File: config.mk
export PLATFORM = ihp-sg13g2
export DESIGN_NAME = i2c_cmd_arbiter_flat
export DESIGN_NICKNAME = d
export VERILOG_FILES = /design/src/rtl/i2c_cmd_arbiter_if.sv /design/src/rtl/i2c_cmd_arbiter.sv /design/src/flat_wrapper.sv
export SDC_FILE = /design/constraint.sdc
export NUM_CORES = 1
export LEC_CHECK = 0
export BUFFER_PORTS_ARGS = -buffer_cell sg13g2_buf_2
export CAP_MARGIN = 25
export CORE_UTILIZATION = 45
export CTS_BUF_LIST = sg13g2_buf_2
export CTS_CLUSTER_DIAMETER = 40
export CTS_CLUSTER_SIZE = 7
export DETAILED_ROUTE_END_ITERATION = 7
export PLACE_DENSITY_LB_ADDON = 0.3
export SYNTH_ARGS = -nofsm -noshare
export SYNTH_HDL_FRONTEND = slang
export SYNTH_SLANG_ARGS = --single-unit
File: constraint.sdc
create_clock -name clk -period 1.22 [get_ports clk]
set_input_delay 0.183 -clock clk [delete_from_list [all_inputs] [get_ports clk]]
set_output_delay 0.183 -clock clk [all_outputs]
set_load 0.01 [all_outputs]
File: src/rtl/i2c_cmd_arbiter_if.sv
// Byte-level I2C command channel: a one-cycle req with cmd/wr_data, answered
// later by a one-cycle done carrying rd_data.
interface i2c_cmd_arbiter_if;
    logic       req;
    logic [3:0] cmd;
    logic [7:0] wr_data;
    logic [7:0] rd_data;
    logic       done;
    logic       busy;

    // busy exists only on the arbiter's master-facing ports; the controller has none
    modport master (output req, cmd, wr_data, input rd_data, done);
    modport slave  (input req, cmd, wr_data, output rd_data, done, busy);
endinterface

File: src/rtl/i2c_cmd_arbiter.sv
// Round-robin, transaction-locked sharing of one byte-level I2C controller
// between two masters, with per-byte timeout and request-overflow flags.
module i2c_cmd_arbiter #(
    parameter int         TIMEOUT_CYC = 4096,
    parameter logic [3:0] STOP_MASK   = 4'b1000
) (
    input  logic              clk,
    input  logic              rst_n,
    i2c_cmd_arbiter_if.slave  m0,
    i2c_cmd_arbiter_if.slave  m1,
    i2c_cmd_arbiter_if.master ctl,
    output logic [1:0]        owner,
    output logic              err_timeout,
    output logic [1:0]        err_ovf
);
    localparam int            CW   = (TIMEOUT_CYC > 2) ? $clog2(TIMEOUT_CYC) : 1;
    localparam logic [CW-1:0] TMAX = (TIMEOUT_CYC == 0) ? '0 : CW'(TIMEOUT_CYC - 1);

    typedef enum logic {IDLE, WAIT} state_t;

    state_t          state_q, state_d;
    logic [1:0]      vld_q, vld_d;
    logic [1:0][3:0] scmd_q, scmd_d;
    logic [1:0][7:0] swd_q, swd_d;
    logic [1:0]      mdone_q, mdone_d;
    logic [1:0][7:0] mrd_q, mrd_d;
    logic            req_q, req_d;
    logic [3:0]      cmd_q, cmd_d;
    logic [7:0]      wd_q, wd_d;
    logic            sel_q, sel_d;
    logic            lg_q, lg_d;
    logic [1:0]      owner_q, owner_d;
    logic            to_q, to_d;
    logic [1:0]      ovf_q, ovf_d;
    logic [CW-1:0]   cnt_q, cnt_d;

    logic [1:0]      mreq;
    logic [1:0][3:0] mcmd;
    logic [1:0][7:0] mwd;
    logic [1:0]      elig;
    logic            pick;
    logic            tmo_hit;

    assign mreq = {m1.req, m0.req};
    assign mcmd = {m1.cmd, m0.cmd};
    assign mwd  = {m1.wr_data, m0.wr_data};

    always_ff @(posedge clk or negedge rst_n) begin
        if (!rst_n) begin
            state_q <= IDLE;
            vld_q   <= '0;
            scmd_q  <= '0;
            swd_q   <= '0;
            mdone_q <= '0;
            mrd_q   <= '0;
            req_q   <= 1'b0;
            cmd_q   <= '0;
            wd_q    <= '0;
            sel_q   <= 1'b0;
            lg_q    <= 1'b1;
            owner_q <= '0;
            to_q    <= 1'b0;
            ovf_q   <= '0;
            cnt_q   <= '0;
        end else begin
            state_q <= state_d;
            vld_q   <= vld_d;
            scmd_q  <= scmd_d;
            swd_q   <= swd_d;
            mdone_q <= mdone_d;
            mrd_q   <= mrd_d;
            req_q   <= req_d;
            cmd_q   <= cmd_d;
            wd_q    <= wd_d;
            sel_q   <= sel_d;
            lg_q    <= lg_d;
            owner_q <= owner_d;
            to_q    <= to_d;
            ovf_q   <= ovf_d;
            cnt_q   <= cnt_d;
        end
    end

    always_comb begin
        state_d = state_q;
        vld_d   = vld_q;
        scmd_d  = scmd_q;
        swd_d   = swd_q;
        mdone_d = '0;
        mrd_d   = mrd_q;
        req_d   = 1'b0;
        cmd_d   = cmd_q;
        wd_d    = wd_q;
        sel_d   = sel_q;
        lg_d    = lg_q;
        owner_d = owner_q;
        to_d    = 1'b0;
        ovf_d   = '0;
        cnt_d   = cnt_q;

        // A slot freed at the previous edge reads empty here, so a req in the
        // done cycle is accepted; a req against a full slot is dropped.
        for (int i = 0; i < 2; i++) begin
            if (mreq[i]) begin
                if (vld_q[i]) begin
                    ovf_d[i] = 1'b1;
                end else begin
                    vld_d[i]  = 1'b1;
                    scmd_d[i] = mcmd[i];
                    swd_d[i]  = mwd[i];
                end
            end
        end

        elig    = (owner_q != 2'b00) ? (vld_q & owner_q) : vld_q;
        pick    = (elig == 2'b11) ? ~lg_q : elig[1];
        tmo_hit = (TIMEOUT_CYC != 0) && (cnt_q == TMAX);

        case (state_q)
            IDLE: begin
                if (|elig) begin
                    req_d   = 1'b1;
                    cmd_d   = scmd_q[pick];
                    wd_d    = swd_q[pick];
                    sel_d   = pick;
                    lg_d    = pick;
                    cnt_d   = '0;
                    state_d = WAIT;
                end
            end
            WAIT: begin
                cnt_d = cnt_q + CW'(1);
                // done beats a timeout landing on the same cycle
                if (ctl.done) begin
                    mdone_d[sel_q] = 1'b1;
                    mrd_d[sel_q]   = ctl.rd_data;
                    vld_d[sel_q]   = 1'b0;
                    owner_d        = (|(cmd_q & STOP_MASK)) ? 2'b00 : (sel_q ? 2'b10 : 2'b01);
                    state_d        = IDLE;
                end else if (tmo_hit) begin
                    mdone_d[sel_q] = 1'b1;
                    mrd_d[sel_q]   = 8'h00;
                    vld_d[sel_q]   = 1'b0;
                    to_d           = 1'b1;
                    owner_d        = 2'b00;
                    state_d        = IDLE;
                end
            end
            default: state_d = IDLE;
        endcase
    end

    assign m0.busy     = vld_q[0];
    assign m0.done     = mdone_q[0];
    assign m0.rd_data  = mrd_q[0];
    assign m1.busy     = vld_q[1];
    assign m1.done     = mdone_q[1];
    assign m1.rd_data  = mrd_q[1];
    assign ctl.req     = req_q;
    assign ctl.cmd     = cmd_q;
    assign ctl.wr_data = wd_q;
    assign owner       = owner_q;
    assign err_timeout = to_q;
    assign err_ovf     = ovf_q;
endmodule
File: src/flat_wrapper.sv
// flat-port wrapper written by rule: the top's interface ports become plain ports
module i2c_cmd_arbiter_flat 
#(
    parameter int         TIMEOUT_CYC = 4096,
    parameter logic [3:0] STOP_MASK   = 4'b1000
)
  (clk, rst_n, owner, err_timeout, err_ovf, m0_req, m0_cmd, m0_wr_data, m0_rd_data, m0_done, m0_busy, m1_req, m1_cmd, m1_wr_data, m1_rd_data, m1_done, m1_busy, ctl_req, ctl_cmd, ctl_wr_data, ctl_rd_data, ctl_done);
  i2c_cmd_arbiter_if m0_i ();
  i2c_cmd_arbiter_if m1_i ();
  i2c_cmd_arbiter_if ctl_i ();
  input  logic clk;
  input  logic rst_n;
  output logic [1:0] owner;
  output logic err_timeout;
  output logic [1:0] err_ovf;
  input wire logic [$bits(m0_i.req)-1:0] m0_req;
  input wire logic [$bits(m0_i.cmd)-1:0] m0_cmd;
  input wire logic [$bits(m0_i.wr_data)-1:0] m0_wr_data;
  output wire logic [$bits(m0_i.rd_data)-1:0] m0_rd_data;
  output wire logic [$bits(m0_i.done)-1:0] m0_done;
  output wire logic [$bits(m0_i.busy)-1:0] m0_busy;
  input wire logic [$bits(m1_i.req)-1:0] m1_req;
  input wire logic [$bits(m1_i.cmd)-1:0] m1_cmd;
  input wire logic [$bits(m1_i.wr_data)-1:0] m1_wr_data;
  output wire logic [$bits(m1_i.rd_data)-1:0] m1_rd_data;
  output wire logic [$bits(m1_i.done)-1:0] m1_done;
  output wire logic [$bits(m1_i.busy)-1:0] m1_busy;
  output wire logic [$bits(ctl_i.req)-1:0] ctl_req;
  output wire logic [$bits(ctl_i.cmd)-1:0] ctl_cmd;
  output wire logic [$bits(ctl_i.wr_data)-1:0] ctl_wr_data;
  input wire logic [$bits(ctl_i.rd_data)-1:0] ctl_rd_data;
  input wire logic [$bits(ctl_i.done)-1:0] ctl_done;
  assign m0_i.req = m0_req;
  assign m0_i.cmd = m0_cmd;
  assign m0_i.wr_data = m0_wr_data;
  assign m0_rd_data = m0_i.rd_data;
  assign m0_done = m0_i.done;
  assign m0_busy = m0_i.busy;
  assign m1_i.req = m1_req;
  assign m1_i.cmd = m1_cmd;
  assign m1_i.wr_data = m1_wr_data;
  assign m1_rd_data = m1_i.rd_data;
  assign m1_done = m1_i.done;
  assign m1_busy = m1_i.busy;
  assign ctl_req = ctl_i.req;
  assign ctl_cmd = ctl_i.cmd;
  assign ctl_wr_data = ctl_i.wr_data;
  assign ctl_i.rd_data = ctl_rd_data;
  assign ctl_i.done = ctl_done;
  i2c_cmd_arbiter #(.TIMEOUT_CYC(TIMEOUT_CYC), .STOP_MASK(STOP_MASK)) u_core (.clk(clk), .rst_n(rst_n), .m0(m0_i), .m1(m1_i), .ctl(ctl_i), .owner(owner), .err_timeout(err_timeout), .err_ovf(err_ovf));
endmodule
---- Word-level counts from Yosys, hierarchy flattened ----
Index checks and enable logic that the tools add are counted.
operators by class
  $add $sub $neg .......................... 1
  $lt $le $gt $ge ......................... 3
  equal/unequal tests ..................... 3
  muxes and demuxes ....................... 39
  bitwise gates (word level) .............. 9
  reduce and logical (&&, ||, !) cells .... 8
operators with widths
  operator                 number
  $mux W16                 2
  $mux W8                  3
  $pmux W12 S2             1
  $mux W2                  11
  $and A16 B16 Y16         1
  $bwmux W16               1
  $not A16 Y16             1
  $mux W1                  15
  $add A12 B1 Y12 const B  1
  $eq A12 B12 Y1 const B   1
  $mux W12                 1
  $demux W8 S1             1
  $mux W4                  2
  $reduce_and A2 Y1        4
  $and A2 B2 Y2            2
  $lt A1 B2 Y1 const B     2
  $not A1 Y1               4
  $reduce_bool A2 Y1       2
  $eq A2 B2 Y1 const B     1
  $ne A2 B1 Y1 const B     1
  $not A2 Y2               1
  $pmux W1 S2              1
  $reduce_or A2 Y1         1
  $demux W1 S1             1
  2 further kinds          2
storage, ports and cells
  register bits after elaboration ......... 77
  output and inout port bits .............. 38

---- Longest topological paths before layout ----
Gate-level depths: netlist of the first run.
  word-level depth ........................ 9
  gate-level depth with buffers ........... 6
  depth with buffers taken out ............ 4

---- Worst setup path after synthesis of the first run ----
OpenSTA, ideal clock, no wires.
  path type ............................... register to register
  from .................................... register u_core.state_q
  to ...................................... register u_core.owner_q[1], in the netlist u_core.owner[1]
  library setup time ...................... 0.122 ns
  arrival ................................. 0.912 ns
  required time ........................... 1.098 ns
  slack ................................... 0.186 ns
  cell stages (with the launch flop) ...... 5
  path buffers ............................ 0
  period minus slack after synthesis ...... 1.034 ns
  cells stage by stage .................... dfrbpq_1 nand4_1 nor4_2 a21o_2 mux2_1
between the ends
  word-level cells in the longest chain between the ends .. 1
RTL lines
  what                                RTL line               source
  start: declaration                  i2c_cmd_arbiter.sv:21  state_t state_q, state_d;
  start signal: assignment            i2c_cmd_arbiter.sv:66  state_q <= state_d;
  $reduce_and A2 Y1 (no source line)  --
  end signal: assignment              i2c_cmd_arbiter.sv:77  owner_q <= owner_d;
  end: declaration                    i2c_cmd_arbiter.sv:32  logic [1:0] owner_q, owner_d;
No other way between the ends.
A chain may end at the register's enable or synchronous reset.

---- Worst setup path after layout of the first run ----
  from .................................... register u_core.cnt_q[4]
  to ...................................... register u_core.mrd_q, in the netlist u_core.m1.rd_data[5]
between the ends
  word-level cells in the longest chain between the ends .. 3
RTL lines
  what                                 RTL line                source
  start: declaration                   i2c_cmd_arbiter.sv:35   logic [CW-1:0] cnt_q, cnt_d;
  start signal: assignment             i2c_cmd_arbiter.sv:80   cnt_q <= cnt_d;
  $eq A12 B12 Y1                       i2c_cmd_arbiter.sv:117  tmo_hit = (TIMEOUT_CYC != 0) && (cnt_q == TMAX);
  $reduce_bool A2 Y1 (no source line)  --
  $reduce_and A2 Y1 (no source line)   --
  end signal: assignment               i2c_cmd_arbiter.sv:71   mrd_q <= mrd_d;
  end: declaration                     i2c_cmd_arbiter.sv:26   logic [1:0][7:0] mrd_q, mrd_d;
No other way between the ends.

==> metrics.md, run 1 <==
| Metric | Value |
|---|---|
| Status | `finished with violations` |
| Violated checks | `fanout limit` |
| Clock buffer count from CTS | `17` |
| Capturing point of the worst reg2reg path | `u_core.m1.rd_data[5]` |
| Place WS | `0.00564 ns` |
| Number of vias in the routed layout | `2614` |
| Buffer cell driving the clock tree root | `buf_2` |
| Utilization of the core after routing | `0.572` |
| Synth top cells by count | `dfrbpq_1 (77), nand3_1 (37), mux2_1 (32), nor2_1 (27), a21o_1 (21)` |
| Max Buffers Root-to-Sink | `2` |
| Data required, critical path | `1.42 ns` |
| Pins over their fanout limit | `1` |
| Highest fanout seen on the critical path | `6` |
| Wire length of the first global-routing pass | `17800 um` |
| Count of different cell masters after synthesis | `24` |
| Static Leakage | `398 nW` |
| Post-synthesis average cell area | `20.1 um2` |
| Worst path max stage delay | `0.24 ns` |
| HP Start | `m1_wr_data[4]` |
| DRT Wirelength | `11700 um` |
| Core ar. | `roughly 13000 um2` |
| Post-Syn Nets | `340` |
| Register area share after synthesis | `0.619` |
| Hold-critical path depth | `2` |
| Count of clock tree sinks | `77` |
| FMAX | `878 MHz` |
| TritonCTS clock tree | `built` |
| Most frequently used cell type in the post-synthesis netlist | `dfrbpq_1` |
| Overall Global Routing Usage | `0.0689` |
| Least setup slack across all paths after layout | `around 0.081 ns` |
| # rows | `30` |
| Via/cell ratio | `5.87` |
| Maximum number of pins on one net before global-route repair | `17` |
| Reported max-cap violation count | `0` |
| DR pass1 iterations | `4` |
| Post-synth design cell area | `6100 um2` |
| Final count of hold timing violations | `0` |
| Total of buffers placed on input and output ports | `74` |
| CTS clk-pin slew, worst paths | `0.06 ns` |
| Data arrival time at the worst-slack endpoint | `~1.3 ns` |
| Area grow syn2layout | `23.1%` |
| Via count of the first global-routing pass | `2638` |
| Well tap count | `0` |
| # H-tree levels | `4` |
| GPL Wtd Cong | `0.507` |
| Cell type contributing the most total cell area after synthesis | `dfrbpq_1` |
| Fin crit share | `0.933` |
| VDD IR-drop max | `12000 uV` |
| Critical Path, Cell by Cell | `nand4_1, nor4_2, o21ai_1, buf_1, a21o_1` |
| RSZ-0062 raised after global routing | `false` |
| I/O pin count | `75` |
| Area fraction of the dominant cell type after synthesis | `0.619` |
| Worst Max-Slew Pin Slew | `between 0.2 and 0.3 ns` |
| Fraction of layout cells with a size suffix above 1 | `0.238` |
| Global route overflow | `0` |
| Total number of yosys warnings | `1` |
| DR WL/cell | `~26 um` |
| Yosys reg bits | `between 70 and 80` |
| Synth area leaders | `dfrbpq_1 (62%), mux2_1 (9.5%), nand3_1 (5.5%)` |
| Number of design rule violations left after detail routing | `0` |
| Die W | `approximately 150 um` |
| Class of the most critical setup path | `reg2reg` |
| Final setup violating endpoints | `0` |
| Setup TNS Final | `0 ns` |
| Ys flop type | `dfrbpq_1` |
| Hold Path End | `u_core.swd_q[12]` |
| Worst-case clock skew | `0.0134 ns` |
| Multi-input gate area in the final layout | `approximately 2100 um2` |
| P per Cell Area | `1110 nW/um2` |
| Floorplan die height | `151 um` |
| Kind of capture point of the worst setup path | `flop` |
| Post-synthesis cell count | `303` |
| Half-perimeter wire length of the detailed placement result | `9030 um` |
| Hold WC Path Type | `in2reg` |
| Antenna viol nets, final | `0` |
| Filler cell count | `684` |
| Initial antenna violation count | `0` |
| Antenna diode instance count | `0` |
| Family with the most delay on the worst path | `simple AND/OR/NAND/NOR gates` |
| Max-slew violation count | `0` |
| Kind of start point of the critical path | `flop` |
| Crit path buffers/inverters | `1` |
| Reg-to-reg startpoint | `u_core.cnt_q[4]` |
| Worst-path cell with the longest stage delay | `nor4_2` |
| DRC marker count from the first detailed-route iteration | `~160` |
| Final min period | `between 1 and 1.5 ns` |
| Area occupied by registers | `3770 um2` |
| Initial standard-cell utilization of the core | `0.465` |
| Final-stage net count | `481` |
| Latest clock arrival within the worst-skew pair | `between 0.3 and 0.4 ns` |
| Headroom to the max-slew limit | `0.889` |
| Area enclosed by the die boundary | `between 20000 and 25000 um2` |
| Slack of the worst reg-to-reg path | `0.08 ns` |
| Worst-case reg-to-reg path depth | `5` |
-- how the worst max path moves through the flow --
stage / start / end / slack (ns) / cells past startpoint
4_1_cts: u_core.owner[0] / u_core.ctl.wr_data[6] / 0.006 / 5
6_report: u_core.cnt_q[4] / u_core.m1.rd_data[5] / 0.08 / 5
5_1_grt: u_core.owner[0] / u_core.cnt_q[1] / 0.003 / 4
3_3_place_gp: u_core.owner[1] / u_core.ctl.wr_data[3] / 0.04 / 5
2_1_floorplan: u_core.state_q / u_core.owner[1] / 0.19 / 4
3_5_place_dp: u_core.owner[0] / u_core.ctl.wr_data[5] / 0.006 / 5
-- timing repair --
action / 4_1_cts / 5_1_grt
endpoints found under the setup margin: 7 / 15
pin swaps: 1 / 3
resized for setup: 0 / 1
hold endpoints to repair: 0 / 16
hold buffers: 0 / 16
setup buffers: 1 / 4
-- worst register-to-register path, stage by stage, from the launching register on --
cell      delay, ns
dfrbpq_1       0.23
nand4_1        0.17
nor4_2         0.24
o21ai_1        0.11
buf_1          0.14
a21o_1         0.14
-- registers in the layout (all words and copies together), names as in the netlist, 2 cells and up --
register,count
u_core.scmd_q,8
u_core.swd_q,16
u_core.m1.rd_data,8
u_core.ctl.cmd,4
u_core.err_ovf,2
u_core.m0.rd_data,8
u_core.cnt_q,12
u_core.ctl.wr_data,8
u_core.mdone_q,2
u_core.owner,2
u_core.vld_q,2
-- per-stage QoR --
| stage | instance area (um2) | hold WS, ns | power [mW] | std cells |
|---|---|---|---|---|
| 5_1_grt | 7510 | 0.000768 | 8.76 | 445 |
| 2_1_floorplan | 6100 | 0.273 | 6.48 | 303 |
| 3_3_place_gp | 7030 | 0.291 | 7.45 | 404 |
| 3_5_place_dp | 7030 | 0.294 | 7.52 | 404 |
| 6_report | 7510 | 0.0470 | 8.32 | 445 |
| 4_1_cts | 7210 | 0.00169 | 8.30 | 425 |
-- cell families (layout without fill, tap and decap cells) --
group                  Yosys count  in the layout  synth area share
flip-flops                      77             77             0.619
AND/OR/NAND/NOR                105            105             0.148
XOR/XNOR                         2              2           0.00476
AO/OA/AOI/OAI                   59             59             0.102
buffers and inverters           28            170            0.0315
multiplexers                    32             32            0.0952
-- metal layers --
layer   global-route usage  wire length, um  share of wire
Metal2               0.176             6370           0.55
Metal3               0.107             5000           0.43
Metal4                   0              260          0.022
Metal5                   0               36         0.0031
-- layout make-up --
cell class                      instances  share of cell area
Sequential cell                        77               0.503
Inverter                               14              0.0102
Multi-Input combinational cell        198               0.285
Clock buffer                           17              0.0205
Clock inverter                          3             0.00218
Timing Repair Buffer                  136               0.180
-- power breakdown --
| group | internal (mW) | switching (mW) |
|---|---|---|
| clock network | 0.278 | 0.523 |
| registers | 4.81 | 0.426 |
| logic | 1.17 | 1.11 |
-- cells in the final DEF, fill, tap and decap left out, drive strengths merged --
| cell type | instances |
|---|---|
| nor2b | 5 |
| xor2 | 1 |
| xnor2 | 1 |
| nor4 | 1 |
| a21o | 22 |
| nand3b | 1 |
| nand3 | 37 |
| a22oi | 2 |
| and2 | 3 |
| dlygate4sd3 | 16 |
| nand2 | 18 |
| nor2 | 27 |
| buf | 137 |
| and4 | 2 |
| dfrbpq | 77 |
| or2 | 1 |
| a21oi | 15 |
| mux2 | 32 |
| nand2b | 3 |
| o21ai | 20 |
| nand4 | 2 |
| nor3 | 5 |
| inv | 17 |
Power figures use the tool's default switching activity.
==> run 2: changes to the inputs <==
--- a/config.mk
+++ b/config.mk
@@ -5,13 +5,13 @@
 export SDC_FILE = /design/constraint.sdc
 export NUM_CORES = 1
 export LEC_CHECK = 0
-export BUFFER_PORTS_ARGS = -buffer_cell sg13g2_buf_2
 export CAP_MARGIN = 25
 export CORE_UTILIZATION = 45
 export CTS_BUF_LIST = sg13g2_buf_2
 export CTS_CLUSTER_DIAMETER = 40
 export CTS_CLUSTER_SIZE = 7
 export DETAILED_ROUTE_END_ITERATION = 7
+export DONT_BUFFER_PORTS = 1
 export PLACE_DENSITY_LB_ADDON = 0.3
 export SYNTH_ARGS = -nofsm -noshare
 export SYNTH_HDL_FRONTEND = slang
==> metrics.md, run 2 (same netlist as run 1, synthesis figures left out) <==
| Metric | Value |
|---|---|
| Total of buffers placed on input and output ports | `0` |
| Max-slew violation count | `0` |
| Antenna viol nets, final | `0` |
| Core ar. | `~13000 um2` |
| DR pass1 iterations | `4` |
| Floorplan die height | `about 150 um` |
| GPL Wtd Cong | `0.510` |
| Number of design rule violations left after detail routing | `0` |
| Static Leakage | `427 nW` |
| Kind of start point of the critical path | `flop` |
| TritonCTS clock tree | `built` |
| Data arrival time at the worst-slack endpoint | `1.35 ns` |
| Via count of the first global-routing pass | `2522` |
| VDD IR-drop max | `13000 uV` |
| Final hold slack | `-0.0304 ns` |
| Area enclosed by the die boundary | `22900 um2` |
| Overall Global Routing Usage | `0.0673` |
| Fraction of layout cells with a size suffix above 1 | `0.0630` |
| Final count of hold timing violations | `77` |
| # rows | `30` |
| Latest clock arrival within the worst-skew pair | `0.32 ns` |
| Number of vias in the routed layout | `2383` |
| Half-perimeter wire length of the detailed placement result | `8100 um` |
| Most frequent standard cell in the layout excluding fill and tap cells | `dfrbpq_1` |
| Clock buffer count from CTS | `17` |
| Wire length of the first global-routing pass | `17300 um` |
| # H-tree levels | `4` |
| Max Buffers Root-to-Sink | `2` |
| Fin crit share | `0.931` |
| Worst Max-Slew Pin Slew | `0.266 ns` |
| Final setup violating endpoints | `0` |
| Kind of capture point of the worst setup path | `flop` |
| Reported max-cap violation count | `0` |
| Maximum number of pins on one net before global-route repair | `78` |
| Hold WC Path Type | `in2async` |
| RSZ-0062 raised after global routing | `true` |
| Final min period | `1.14 ns` |
| Global route overflow | `0` |
| Antenna diode instance count | `0` |
| Pins over their fanout limit | `1` |
| Highest-count cells in the layout ignoring fill and taps | `dfrbpq_1 (77), nand3_1 (37), dlygate4sd3_1 (37)` |
| I/O pin count | `75` |
| CTS clk-pin slew, worst paths | `0.06 ns` |
| Design Power | `7.90 mW` |
| Utilization of the core after routing | `0.536` |
| Headroom to the max-slew limit | `0.894` |
| Well tap count | `0` |
| Highest fanout seen on the critical path | `5` |
| Via/cell ratio | `6.25` |
| Initial antenna violation count | `0` |
| Initial standard-cell utilization of the core | `0.465` |
| Class of the most critical setup path | `reg2reg` |
| Buffer cell driving the clock tree root | `buf_2` |
| P per Cell Area | `between 1000 and 1500 nW/um2` |
| Area of placed instances | `6220 um2` |
| Register name with the most flops | `u_core.swd_q` |
| Worst-case clock skew | `0.00673 ns` |
| Largest registers | `u_core.swd_q (16), u_core.cnt_q (12)` |
| Violated checks | `hold timing, fanout limit` |
| Data required, critical path | `1.43 ns` |
| DRC marker count from the first detailed-route iteration | `about 110` |
| Finished layout cell area | `just over 7000 um2` |
| Area grow syn2layout | `15.4%` |
| Worst-case reg-to-reg path depth | `5` |
| Count of clock tree sinks | `a little under 80` |
| FMAX | `881 MHz` |
| Status | `finished with violations` |
| Final-stage net count | `about 420` |
| DR WL/cell | `29.5 um` |
| DRT Wirelength | `11300 um` |
| Die W | `151 um` |
| Number of flip-flops in the largest register | `16` |
[run 2: cell count changes in the layout (fill, tap and decap cells not counted)]
cell / previous run / this run
buf_4: 6 / 0
buf_8: 2 / 1
dlygate4sd3_1: 16 / 37
buf_1: 34 / 31
buf_2: 95 / 20
[run 2: power breakdown]
group	internal (mW)	switching (mW)
Sequential	4.82	0.603
Combinational	0.871	0.810
Clock	0.278	0.516
[run 2: area by class of cell]
type                    count  area [um2]
fillers                   689        6080
flip-flops and latches     77        3770
multi-input cells         198        2140
repair buffers             72         880
clock buffers              17         154
inverters                  14        76.2
clock inverters             3        16.3
[run 2: per-stage QoR]
stage	setup TNS (ns)	cells	setup WS (ns)
2_1_floorplan	0	303	0.186
3_3_place_gp	0	319	0.0807
3_5_place_dp	0	319	0.0584
4_1_cts	0	366	0.0174
5_1_grt	-0.0293	381	-0.0293
6_report	0	381	0.0846
[run 2: worst paths after layout]
| check | endpoint | startpoint | slack [ns] |
|---|---|---|---|
| worst max-delay path | u_core.cnt_q[11] | u_core.cnt_q[0] | 0.08 |
| worst min-delay path | u_core.swd_q[6] | rst_n | -0.03 |
| worst max register to register | u_core.cnt_q[11] | u_core.cnt_q[0] | 0.08 |
| worst min register to register | u_core.lg_q | u_core.lg_q | 0.32 |
| max in group asynchronous | u_core.owner[1] | rst_n | 1.22 |
| min in group clk | u_core.m1.rd_data[3] | ctl_done | 0.03 |
[run 2: layer usage]
layer | global-route usage | vias to the layer above | wire [um]
Metal5 | 0 | - | 0
Metal2 | 0.173 | 1090 | 6220
Metal1 | - | 1267 | -
Metal4 | 0 | 0 | 104
Metal3 | 0.105 | 26 | 4930
[run 2: critical path, cell delays in order (launching register included)]
cell and delay, ns:
dfrbpq_1 0.25, nand3_1 0.14, buf_1 0.14, nor3_1 0.24
nand2_1 0.11, mux2_1 0.14
[run 2: repair_timing]
action	4_1_cts	5_1_grt
setup buffers	0	5
endpoints found under the hold margin	28	74
hold buffers	27	10
gates resized for setup	0	2
setup endpoints to repair	0	9
==> run 3: changes to the inputs <==
==> constraint.sdc (replaced) <==
create_clock -name clk -period 1.22 [get_ports clk]
set_input_delay 0.244 -clock clk [delete_from_list [all_inputs] [get_ports clk]]
set_output_delay 0.244 -clock clk [all_outputs]
set_load 0.01 [all_outputs]
==> metrics.md, run 3 (same netlist as run 1, synthesis figures left out) <==
| Metric | Value |
|---|---|
| CTS clk-pin slew, worst paths | `about 0.060 ns` |
| Pins over their fanout limit | `1` |
| Setup TNS Final | `0 ns` |
| Floorplan die height | `about 150 um` |
| Via/cell ratio | `6.42` |
| Worst-case reg-to-reg path depth | `5` |
| Maximum number of pins on one net before global-route repair | `78` |
| Global route hottest layer | `Metal2` |
| Violated checks | `fanout limit` |
| Initial antenna violation count | `0` |
| Die W | `151 um` |
| TritonCTS clock tree | `built` |
| Overall Global Routing Usage | `0.0647` |
| DRC marker count from the first detailed-route iteration | `163` |
| Headroom to the max-slew limit | `0.875` |
| Status | `finished with violations` |
| RSZ-0062 raised after global routing | `false` |
| End point of the critical path | `u_core.swd_q[0]` |
| Switching part of the total power | `0.245` |
| Launch point of the worst path | `m0_req` |
| I/O pin count | `75` |
| Metal3 Track Usage GR | `0.106` |
| Place WS | `0.00651 ns` |
| Clock buffer count from CTS | `17` |
| Sequential Power Share | `0.690` |
| Final-stage net count | `404` |
| Worst-case clock skew | `0.00894 ns` |
| Area occupied by registers | `3770 um2` |
| Number of vias in the routed layout | `2362` |
| Latest clock arrival within the worst-skew pair | `0.33 ns` |
| Combinational share of power | `0.208` |
| Kind of start point of the critical path | `primary input` |
| Highest-count cells in the layout ignoring fill and taps | `dfrbpq_1 (77), nand3_1 (37), mux2_1 (32)` |
| Share of power burned in the clock network | `0.102` |
| Class of the most critical setup path | `in2reg` |
| Global routing Metal4 resource utilization | `0` |
| Static Leakage | `roughly 440 nW` |
| Reported max-cap violation count | `0` |
| Buffer cell driving the clock tree root | `buf_2` |
| DR pass1 iterations | `4` |
| Capturing point of the worst reg2reg path | `u_core.m1.rd_data[3]` |
| VDD IR-drop max | `12200 uV` |
| Data arrival time at the worst-slack endpoint | `approximately 1.4 ns` |
| Antenna viol nets, final | `0` |
| Final count of hold timing violations | `0` |
| Total of buffers placed on input and output ports | `0` |
| Area enclosed by the die boundary | `22900 um2` |
| Half-perimeter wire length of the detailed placement result | `8110 um` |
| Via count of the first global-routing pass | `2365` |
| Number of flip-flops in the largest register | `16` |
| Utilization of the core after routing | `0.523` |
| Fin crit share | `0.933` |
| Largest registers | `u_core.swd_q (16), u_core.cnt_q (12)` |
| Antenna diode instance count | `0` |
| Number of design rule violations left after detail routing | `0` |
| Initial standard-cell utilization of the core | `0.465` |
| P per Cell Area | `approximately 1100 nW/um2` |
| Net switching component of the power | `between 1.5 and 2 mW` |
| Fraction of layout cells with a size suffix above 1 | `0.0707` |
| Filler cell count | `708` |
| Most frequent standard cell in the layout excluding fill and tap cells | `dfrbpq_1` |
| Data required, critical path | `1.43 ns` |
| Highest fanout seen on the critical path | `8` |
| Register name with the most flops | `u_core.swd_q` |
| Metal2 Resource Use GR | `0.159` |
| Max-slew violation count | `0` |
| Kind of capture point of the worst setup path | `flop` |
| Area grow syn2layout | `12.6%` |
| Max Buffers Root-to-Sink | `2` |
| DR WL/cell | `30.1 um` |
| Global route overflow | `0` |
| Worst Max-Slew Pin Slew | `0.313 ns` |
| Reg-to-reg startpoint | `u_core.cnt_q[0]` |
| Hold WC Path Type | `in2async` |
| Final min period | `1.14 ns` |
| # H-tree levels | `4` |
| DRT Wirelength | `11100 um` |
| Wire length of the first global-routing pass | `16400 um` |
| Count of clock tree sinks | `77` |
| Internal | `5.94 mW` |
| Final setup violating endpoints | `0` |
| Well tap count | `0` |
| Core ar. | `13100 um2` |
| GPL Wtd Cong | `0.506` |
| Multi-input gate area in the final layout | `2150 um2` |
| Slack of the worst reg-to-reg path | `0.09 ns` |
| # rows | `30` |
| Least setup slack across all paths after layout | `0.0815 ns` |
| FMAX | `878 MHz` |
-- run 3: cell count changes in the layout (fill, tap and decap cells not counted) --
cell / change
nor2b_1: -1
nor3_2: +1
nor2b_2: +1
nor3_1: -1
buf_1: -3
dlygate4sd3_1: -10
-- run 3: area by class of cell --
class	count	share of cell area
multi-input cells	198	0.313
repair buffers	59	0.101
flip-flops and latches	77	0.550
inverters	14	0.0111
clock inverters	3	0.00238
clock buffers	17	0.0225
-- run 3: metal layers --
layer | vias to the layer above | share of wire | wire length (um)
Metal1 | 1239 | - | -
Metal2 | 1080 | 0.54 | 5930
Metal3 | 43 | 0.44 | 4900
Metal4 | 0 | 0.022 | 242
Metal5 | - | 0 | 0
-- run 3: worst min path at each step --
stage | from | to
6_report | rst_n | u_core.swd_q[3]
5_1_grt | rst_n | u_core.swd_q[3]
4_1_cts | m1_req | u_core.vld_q[1]
3_5_place_dp | u_core.lg_q | u_core.lg_q
3_3_place_gp | u_core.lg_q | u_core.lg_q
2_1_floorplan | u_core.lg_q | u_core.lg_q
-- run 3: critical path, cell delays in order --
cell	delay (ns)
dlygate4sd3_1	0.35
inv_1	0.06
nor2_1	0.26
buf_2	0.23
mux2_1	0.20
-- run 3: what timing repair did --
action                     CTS  global route
setup buffers                1             0
hold endpoints to repair     2            25
pin swaps                    1             1
hold buffers                 2            25
setup endpoints to repair    2             9
resized for setup            0             3
-- run 3: power groups by stage --
stage,clock network (mW),registers (mW),logic (mW)
finish,0.802,5.43,1.64
detailed placement,0,5.51,1.56
global placement,0,5.51,1.51
global route,0.926,5.55,1.83
floorplan,0,5.27,1.20
CTS,0.824,5.46,1.57
-- run 3: through the flow --
| stage | power (mW) | area (um2) | cells | hold slack (ns) |
|---|---|---|---|---|
| 2_1_floorplan | 6.48 | 6100 | 303 | 0.273 |
| 3_3_place_gp | 7.02 | 6230 | 320 | 0.290 |
| 3_5_place_dp | 7.07 | 6230 | 320 | 0.296 |
| 4_1_cts | 7.86 | 6440 | 343 | 0.0240 |
| 5_1_grt | 8.31 | 6860 | 368 | 0.00965 |
| 6_report | 7.87 | 6860 | 368 | 0.0211 |
